<file path="config.mk">
export PLATFORM = ihp-sg13g2
export DESIGN_NAME = cnt_seq_ctrl
export DESIGN_NICKNAME = d
export VERILOG_FILES = /design/src/rtl/cnt_seq_ctrl_pkg.sv /design/src/rtl/updn_cnt_ld.sv /design/src/rtl/cnt_seq_ctrl.sv
export SDC_FILE = /design/constraint.sdc
export NUM_CORES = 1
export LEC_CHECK = 0
export ABC_CLOCK_PERIOD_IN_PS = 2500
export BUFFER_PORTS_ARGS = -buffer_cell sg13g2_buf_2
export CAP_MARGIN = 10
export CORE_AREA = 18 18 130 111
export CTS_BUF_LIST = sg13g2_buf_4 sg13g2_buf_8
export DETAILED_ROUTE_END_ITERATION = 12
export DIE_AREA = 0 0 148 129
export HOLD_SLACK_MARGIN = 0.08
export PLACE_DENSITY = 0.45
export SYNTH_ARGS = -nofsm -noshare
export SYNTH_HDL_FRONTEND = slang
export SYNTH_SLANG_ARGS = --single-unit
</file>
<file path="constraint.sdc">
create_clock -name clk -period 2.5 [get_ports clk]
set_input_delay 0.625 -clock clk [delete_from_list [all_inputs] [get_ports clk]]
set_output_delay 0.625 -clock clk [all_outputs]
set_load 0.005 [all_outputs]
</file>
<file path="src/rtl/cnt_seq_ctrl_pkg.sv">
// cnt_seq_ctrl_pkg
// Shared definitions for the counter sequencing controller: FSM state
// encodings, run-mode codes and a small helper that gives the initial
// count direction for a mode.
package cnt_seq_ctrl_pkg;

  // Controller states; the encoding is fixed so it can be read from a debug tap.
  typedef enum logic [1:0] {
    ST_IDLE = 2'd0,
    ST_LOAD = 2'd1,
    ST_RUN  = 2'd2
  } state_t;

  // Run-mode codes as presented on the mode input.
  localparam logic [1:0] MODE_ONESHOT  = 2'd0;
  localparam logic [1:0] MODE_PERIODIC = 2'd1;
  localparam logic [1:0] MODE_PINGPONG = 2'd2;
  localparam logic [1:0] MODE_FREE     = 2'd3;

  // Ping-pong starts counting up and free-run always counts up; the others count down.
  function automatic logic start_dir_up(input logic [1:0] md);
    return (md == MODE_PINGPONG) || (md == MODE_FREE);
  endfunction

endpackage

</file>
<file path="src/rtl/updn_cnt_ld.sv">
// updn_cnt_ld
// M-bit loadable up/down counter. Priority: clr > L > ce.
// Ports:
//   clk  rising-edge clock
//   clr  asynchronous active-high reset (Q -> 0)
//   ce   count enable
//   up   direction, 1 = count up
//   L    synchronous parallel load of di
//   di   load data
//   Q    counter value
//   TC   terminal count for the current direction (all ones up, zero down)
//   CEO  ce & TC, cascade enable for a following stage
module updn_cnt_ld #(
  parameter int M = 4
) (
  input  logic         clk,
  input  logic         clr,
  input  logic         ce,
  input  logic         up,
  input  logic         L,
  input  logic [M-1:0] di,
  output logic [M-1:0] Q,
  output logic         TC,
  output logic         CEO
);

  // Count register: load wins over count, reset wins over both.
  always_ff @(posedge clk or posedge clr) begin
    if (clr) begin
      Q <= {M{1'b0}};
    end else if (L) begin
      Q <= di;
    end else if (ce) begin
      if (up) begin
        Q <= Q + {{(M-1){1'b0}}, 1'b1};
      end else begin
        Q <= Q - {{(M-1){1'b0}}, 1'b1};
      end
    end else begin
      Q <= Q;
    end
  end

  assign TC  = up ? (&Q) : (~|Q);
  assign CEO = ce & TC;

endmodule

</file>
<file path="src/rtl/cnt_seq_ctrl.sv">
// cnt_seq_ctrl
// Sequencing controller for a loadable up/down counter. Adds a prescaler
// and four run modes (one-shot, periodic reload, ping-pong, free-run) with
// a start/stop/done handshake.
// Ports:
//   clk       rising-edge clock
//   clr       asynchronous active-high reset
//   start     begins a run when idle (level, sampled at posedge)
//   stop      aborts a run in LOAD or RUN (level, sampled at posedge)
//   mode      0 one-shot down, 1 periodic down, 2 ping-pong, 3 free-run up
//   load_val  initial / reload count
//   presc     one counter step every presc+1 cycles
//   q         counter value
//   dir       current count direction (1 = up)
//   busy      controller not idle
//   tick      terminal-event pulse (combinational)
//   done      registered one-cycle pulse at one-shot completion
module cnt_seq_ctrl
  import cnt_seq_ctrl_pkg::*;
#(
  parameter int M  = 4,
  parameter int PW = 8
) (
  input  logic          clk,
  input  logic          clr,
  input  logic          start,
  input  logic          stop,
  input  logic [1:0]    mode,
  input  logic [M-1:0]  load_val,
  input  logic [PW-1:0] presc,
  output logic [M-1:0]  q,
  output logic          dir,
  output logic          busy,
  output logic          tick,
  output logic          done
);

  state_t        state_r;
  logic [PW-1:0] pcnt_r;
  logic [1:0]    mode_r;
  logic [M-1:0]  load_r;
  logic [PW-1:0] presc_r;
  logic          dir_r;
  logic          done_r;

  logic          en_step_s;
  logic          tc_s;
  logic          term_s;
  logic          ce_s;
  logic          ld_s;
  logic [M-1:0]  di_s;
  logic          tick_s;
  logic [M-1:0]  cnt_q_s;
  logic          cnt_tc_unused_s;
  logic          cnt_ceo_unused_s;

  // The counter's own TC/CEO are not used: TC is recomputed here from dir_r
  // and q so the terminal decision and the direction register never disagree.
  updn_cnt_ld #(.M(M)) u_cnt (
    .clk (clk),
    .clr (clr),
    .ce  (ce_s),
    .up  (dir_r),
    .L   (ld_s),
    .di  (di_s),
    .Q   (cnt_q_s),
    .TC  (cnt_tc_unused_s),
    .CEO (cnt_ceo_unused_s)
  );

  // Counter control decode; stop suppresses any step, load or tick on its edge.
  always_comb begin
    en_step_s = (pcnt_r == presc_r);
    tc_s      = dir_r ? (cnt_q_s == {M{1'b1}}) : (cnt_q_s == {M{1'b0}});
    term_s    = en_step_s & tc_s;
    ce_s      = 1'b0;
    ld_s      = 1'b0;
    di_s      = load_r;
    tick_s    = 1'b0;
    case (state_r)
      ST_IDLE: begin
        ce_s = 1'b0;
      end
      ST_LOAD: begin
        if (stop) begin
          ld_s = 1'b0;
        end else begin
          ld_s = 1'b1;
        end
      end
      ST_RUN: begin
        if (stop) begin
          ce_s = 1'b0;
        end else begin
          tick_s = term_s;
          case (mode_r)
            MODE_FREE: begin
              // Free-run wraps through the counter's natural rollover.
              ce_s = en_step_s;
            end
            MODE_PERIODIC: begin
              // Reload replaces the step so the count never wraps.
              ce_s = en_step_s & ~tc_s;
              ld_s = term_s;
            end
            default: begin
              // One-shot and ping-pong hold q on the terminal step.
              ce_s = en_step_s & ~tc_s;
            end
          endcase
        end
      end
      default: begin
        ce_s = 1'b0;
      end
    endcase
  end

  // Controller FSM, prescaler, shadow registers and registered flags.
  always_ff @(posedge clk or posedge clr) begin
    if (clr) begin
      state_r <= ST_IDLE;
      pcnt_r  <= {PW{1'b0}};
      mode_r  <= 2'd0;
      load_r  <= {M{1'b0}};
      presc_r <= {PW{1'b0}};
      dir_r   <= 1'b0;
      done_r  <= 1'b0;
    end else begin
      done_r <= 1'b0;
      case (state_r)
        ST_IDLE: begin
          if (start && !stop) begin
            state_r <= ST_LOAD;
            mode_r  <= mode;
            load_r  <= load_val;
            presc_r <= presc;
          end else begin
            state_r <= ST_IDLE;
          end
        end
        ST_LOAD: begin
          if (stop) begin
            state_r <= ST_IDLE;
          end else begin
            state_r <= ST_RUN;
            pcnt_r  <= {PW{1'b0}};
            dir_r   <= start_dir_up(mode_r);
          end
        end
        ST_RUN: begin
          if (stop) begin
            state_r <= ST_IDLE;
          end else begin
            if (en_step_s) begin
              pcnt_r <= {PW{1'b0}};
            end else begin
              pcnt_r <= pcnt_r + {{(PW-1){1'b0}}, 1'b1};
            end
            if (term_s) begin
              case (mode_r)
                MODE_ONESHOT: begin
                  state_r <= ST_IDLE;
                  done_r  <= 1'b1;
                end
                MODE_PINGPONG: begin
                  dir_r <= ~dir_r;
                end
                default: begin
                  state_r <= ST_RUN;
                end
              endcase
            end else begin
              state_r <= ST_RUN;
            end
          end
        end
        default: begin
          state_r <= ST_IDLE;
        end
      endcase
    end
  end

  assign q    = cnt_q_s;
  assign dir  = dir_r;
  assign busy = (state_r != ST_IDLE);
  assign tick = tick_s;
  assign done = done_r;

endmodule

</file>
; ---- Yosys cells after proc, flatten, opt, wreduce, memory -nomap -nowiden
; Cells that the tools add are included.
[totals]
reg_bits = 30
inputBits = 18
word_cells = 71
[op_classes]
n_eq_ne = 12
n_reduce_logical = 12
mux = 32
add_sub_neg = 3
n_bitwise = 4
[op_table]
columns = operator, count
row1 = $mux 8, 3
row2 = $mux 1, 18
row3 = $pmux 8 s2, 1
row4 = $mux 4, 3
row5 = $add 8x1->8 const B, 1
row6 = $eq 8x8->1, 1
row7 = $ne 2x2->1 const B, 4
row8 = $eq 2x2->1 const B, 3
row9 = $mux 2, 3
row10 = $pmux 2 s3, 1
row11 = $reduce_bool 2->1, 3
row12 = $reduce_and 5->1, 1
row13 = $add 4x1->4 const B, 1
row14 = $eq 2x1->1 const B, 2
row15 = $eq 4x4->1 const B, 1
row16 = $logic_not 2->1, 2
row17 = $logic_not 4->1, 1
row18 = $ne 4x4->1 const B, 1
row19 = $pmux 1 s2, 2
row20 = $pmux 2 s2, 1
row21 = $sub 4x1->4 const B, 1
row22 = $reduce_and 3->1, 1
row23 = $and 1x1->1, 2
row24 = $not 1->1, 2
row25 = 4 further kinds, 4

; ---- Longest topological paths before layout
[logic_depth]
word_depth = 9
ltp_mapped = 8
mapped_depth_nobuf = 6

; ---- By module
; From an unflattened synthesis, not the netlist that was laid out.
[unflattened]
hier_cells = 155
area_unflattened_um2 = 2893.9
[modules_own_cells]
columns = module, area_each_um2, cells_per_inst, seq_area_each_um2, instances
row1 = cnt_seq_ctrl, 2440.3, 129, 1273.7, 1
row2 = updn_cnt_ld, 453.6, 26, 196.0, 1

; ---- Worst setup path after synthesis
; No wires, ideal clock.
[synth_timing]
kind = input to output
from = in stop
to = out tick
t_required_ns = 1.875
n_path_buf = 0
arrival_ns = 0.924
stages = 4
path_slack_ns = 0.951
cell_sequence = inv_1 and2_1 inv_1 nor3_1
[synth_between]
elab_chain_len = 2
[synth_lines]
columns = item, line
row1 = from (decl), cnt_seq_ctrl.sv:27  ; input logic stop,
row2 = $mux 1, cnt_seq_ctrl.sv:92  ; if (stop) begin
row3 = $mux 1, cnt_seq_ctrl.sv:80  ; case (state_r)
row4 = to (decl), cnt_seq_ctrl.sv:34  ; output logic tick,
; Every way passes these cells.

; ---- Worst setup path after layout
[layout_timing]
from = reg pcnt_r[4]
to = out tick
[layout_between]
elab_chain_len = 4
[layout_lines]
columns = item, line
row1 = from (decl), cnt_seq_ctrl.sv:39  ; logic [PW-1:0] pcnt_r;
row2 = from (signal assigned), cnt_seq_ctrl.sv:123  ; pcnt_r <= {PW{1'b0}};
row3 = from (signal assigned), cnt_seq_ctrl.sv:147  ; pcnt_r <= {PW{1'b0}};
row4 = from (signal assigned), cnt_seq_ctrl.sv:156  ; pcnt_r <= {PW{1'b0}};
row5 = $eq 8x8->1, cnt_seq_ctrl.sv:73  ; en_step_s = (pcnt_r == presc_r);
row6 = $and 1x1->1, cnt_seq_ctrl.sv:75  ; term_s = en_step_s & tc_s;
row7 = $mux 1, cnt_seq_ctrl.sv:92
row8 = $mux 1, cnt_seq_ctrl.sv:80
; Every way passes these cells.

==> impl_results.md <==
* DR iter-0 viols at 31
* # nets final at 207
* Clk Tree Root Cell: buf_4
* CP Class: reg2out
* Status: completed
* NetSw at 267.0 uW
* Synthesized instance count at 150
* Tapcells at 0
* Core area at 0.01010 sq mm
* Starting density of the core at 28.12%
* #FFs+latches synth at 30
* RSZ-0062 raised after global routing: no
* ANT cells at 0
* Max capacitance violation total at 0
* Slew @ Worst Pin at 0.4066 ns
* Top-area cell type share of the netlist area at 51.73%
* Clk sink count at 30
* Pwr/cell area at 401.6 mW/mm^2
* Metal2 Use GR at 8.803%
* Share of cells above drive strength 1 at 21.16%
* Core Util, Final at 31.73%
* IO Count at 26
* Sequential fraction of the synthesis area at 51.73%
* Yosys top cell by area: dfrbpq_1
* DR WL/cell at 25.75 microns
* Post-Place Cells at 178
* Main combinational cell family by area after synthesis: simple AND/OR/NAND/NOR gates
* Reg clk slew, reported paths at 0.04 ns
* Maximum clock path buffer count at 2
* Crit path capture type: primary output
* Clock Latency Late Sink at 0.22 ns
* CTS H-Tree Depth at 3
* Compound-cell area share of the yosys netlist at 7.212%
* Clock power frac at 19.1%
* Int Pwr at 1020 uW
* Final std cells w/o fill at 189
* Largest net degree at the start of global routing at 9
* Cts hold-fix bufs at 0
* Setup violations, final at 0
* Post-synth net total at 168
* DRT Pass-1 Iters at 4
* Synth Cell Area at 0.002841 sq mm
* Max FO, Critical Path at 6
* DRC errors left at 0
* Worst vdd ir at 1.513 mV
* Via count at 1114
* Final Hold Vio Count at 0
* Area Growth Syn to Fin at 12.84%
* Ys Warns at 1
* Syn_area_per_cell at 18.94 sq um
* Remaining antenna violation count at 0
* Max-fanout violation count at 0
* First-pass GRT wire length at 7.632 mm
* Die Area at 0.01909 sq mm
* GR Util Metal4 at 0%
* Leak Pwr at 0.4416 uW
* GRT Overall Usage at 3.804%
* Input/output buffers at 25
* Flop pwr share at 64.7%
* Post-DP HPWL at 3.852 mm
* Metal3 usage at 6.672%
* Critical path launch point type: flip-flop
* Chip width at 148 microns
* Min Tclk post-route at 1.834 ns
* Area occupied by multi-input gates at 0.001256 sq mm
* Post-CTS sizing at 0
* Max_slew headroom at 83.78%
* Setup TNS at 0 ns
* CP required at 1.88 ns
* Logic pwr share at 16.2%
* WP data arrival at 1.21 ns
* Rows at 24
* Filler cell count at 678
* Overflow after GRT at 0
* Maximum clock frequency at 545.4 MHz
* Die extent in y at 129 microns
* Switching part of the total power at 20.74%
* CTS Buf Count at 9
* Distinct cell type count after synthesis at 31
* Final worst-path cycle share at 73.35%
* Post-CTS setup buffers at 0
* TritonCTS clock tree: built
* DRT Wirelength at 4.866 mm
* Max-slew violations at 0
* Clock Skew at 0.005592 ns
* Largest cells by area after synthesis: dfrbpq_1 52%, mux2_1 10%, xor2_1 6.6%, o21ai_1 3.2%, nor2_1 2.6%
* Vias per inst at 5.894
* Multiplexer area fraction after synthesis at 10.92%
* Post-synthesis simple-gate area fraction at 16.86%
* RePlAce Congestion at 0.4635
* Initial antenna violation count at 0
* Hold WC Path Type: reg2reg
* Hold Slack at 0.2971 ns
* FF+latch area at 0.001470 sq mm
* XOR/XNOR share of the synthesized area at 9.196%
* Vias in the first global route at 1231
* Most Crowded Layer GR: Metal2
-- metrics by stage --
step | power, uW | instance area [sq um] | worst slack (ns)
floorplan | 981.9 | 2841 | 0.9515
global placement | 1048 | 3065 | 0.6989
detailed placement | 1054 | 3065 | 0.6851
CTS | 1301 | 3206 | 0.6506
global route | 1353 | 3206 | 0.5568
finish | 1287 | 3206 | 0.6664
-- metal layers --
| metal | up-vias | wire, microns |
|---|---|---|
| Metal1 | 619 | - |
| Metal2 | 493 | 2529 |
| Metal3 | 2 | 2329 |
| Metal4 | 0 | 7 |
| Metal5 | - | 0 |
-- cell usage after synthesis --
| library cell | count |
|---|---|
| nor3_1 | 4 |
| nand4_1 | 2 |
| or4_1 | 1 |
| nor2_1 | 10 |
| buf_1 | 2 |
| xnor2_1 | 5 |
| nor4_2 | 2 |
| nand2_1 | 8 |
| buf_2 | 1 |
| nand3_1 | 4 |
| and2_1 | 6 |
| xor2_1 | 13 |
| o21ai_1 | 10 |
| or3_1 | 1 |
| nor4_1 | 2 |
| buf_8 | 1 |
| dfrbpq_1 | 30 |
| nand2_2 | 1 |
| buf_4 | 1 |
| nand3b_1 | 1 |
| nor3_2 | 1 |
| mux2_1 | 16 |
| a221oi_1 | 1 |
| a21o_1 | 1 |
| mux2_2 | 1 |
| and4_1 | 2 |
| a21oi_1 | 6 |
| inv_1 | 10 |
| nor2_2 | 1 |
| nor2b_1 | 3 |
| a22oi_1 | 3 |
-- placed cells by master, fill, tap and decap left out, types with 3 or more instances in the layout --
cell type  Yosys  final
a21oi_1        6      6
a22oi_1        3      3
and2_1         6      6
buf_1          2      8
buf_2          1     25
buf_4          1      9
dfrbpq_1      30     30
inv_1         10     12
mux2_1        16     16
nand2_1        8      8
nand3_1        4      4
nor2_1        10     10
nor2b_1        3      3
nor3_1         4      4
o21ai_1       10     10
xnor2_1        5      5
xor2_1        13     13
-- critical path, cell delays in order (launching register included) --
cell      delay [ns]
dfrbpq_1        0.21
xor2_1          0.12
nor4_2          0.23
nand2_2         0.17
nor3_1          0.15
buf_2           0.11
-- registers in the layout, summed over array words and instances (netlist names) --
name     count
pcnt_r       8
mode_r       2
state_r      2
dir          1
di_s         4
done         1
presc_r      8
u_cnt.Q      4
-- worst paths after layout --
check / from / slack, ns / depth (start not counted) / end
worst min register to register: di_s[0] / 0.30 / 2 / u_cnt.Q[0]
worst min-delay path: di_s[0] / 0.30 / 2 / u_cnt.Q[0]
worst max-delay path: pcnt_r[4] / 0.67 / 5 / tick
min in group asynchronous: clr / 0.70 / 2 / mode_r[1]
worst max register to register: u_cnt.Q[0] / 0.94 / 6 / u_cnt.Q[3]
max in group asynchronous: clr / 1.25 / 4 / di_s[0]
-- power by group through the flow --
stage	logic [uW]	registers [uW]	clock network (uW)
CTS	212	837	252
global placement	207	841	0
global route	231	846	275
floorplan	160	822	0
detailed placement	210	843	0
finish	209	833	246
-- area by class of cell --
cell class	instances	share of cell area, %
Inverter	10	1.698
Multi-Input combinational cell	105	39.16
Sequential cell	30	45.84
Timing Repair Buffer	33	8.885
Clock inverter	2	0.3396
Clock buffer	9	4.075
-- kinds of logic after synthesis --
| group | Yosys count |
|---|---|
| buffers and inverters | 15 |
| DFF | 30 |
| xor gates and xnor gates | 18 |
| AOI/OAI and AO/OA | 21 |
| muxes | 17 |
| and+or+nand+nor | 49 |
Note: power is estimated with default switching activity, not from simulation.
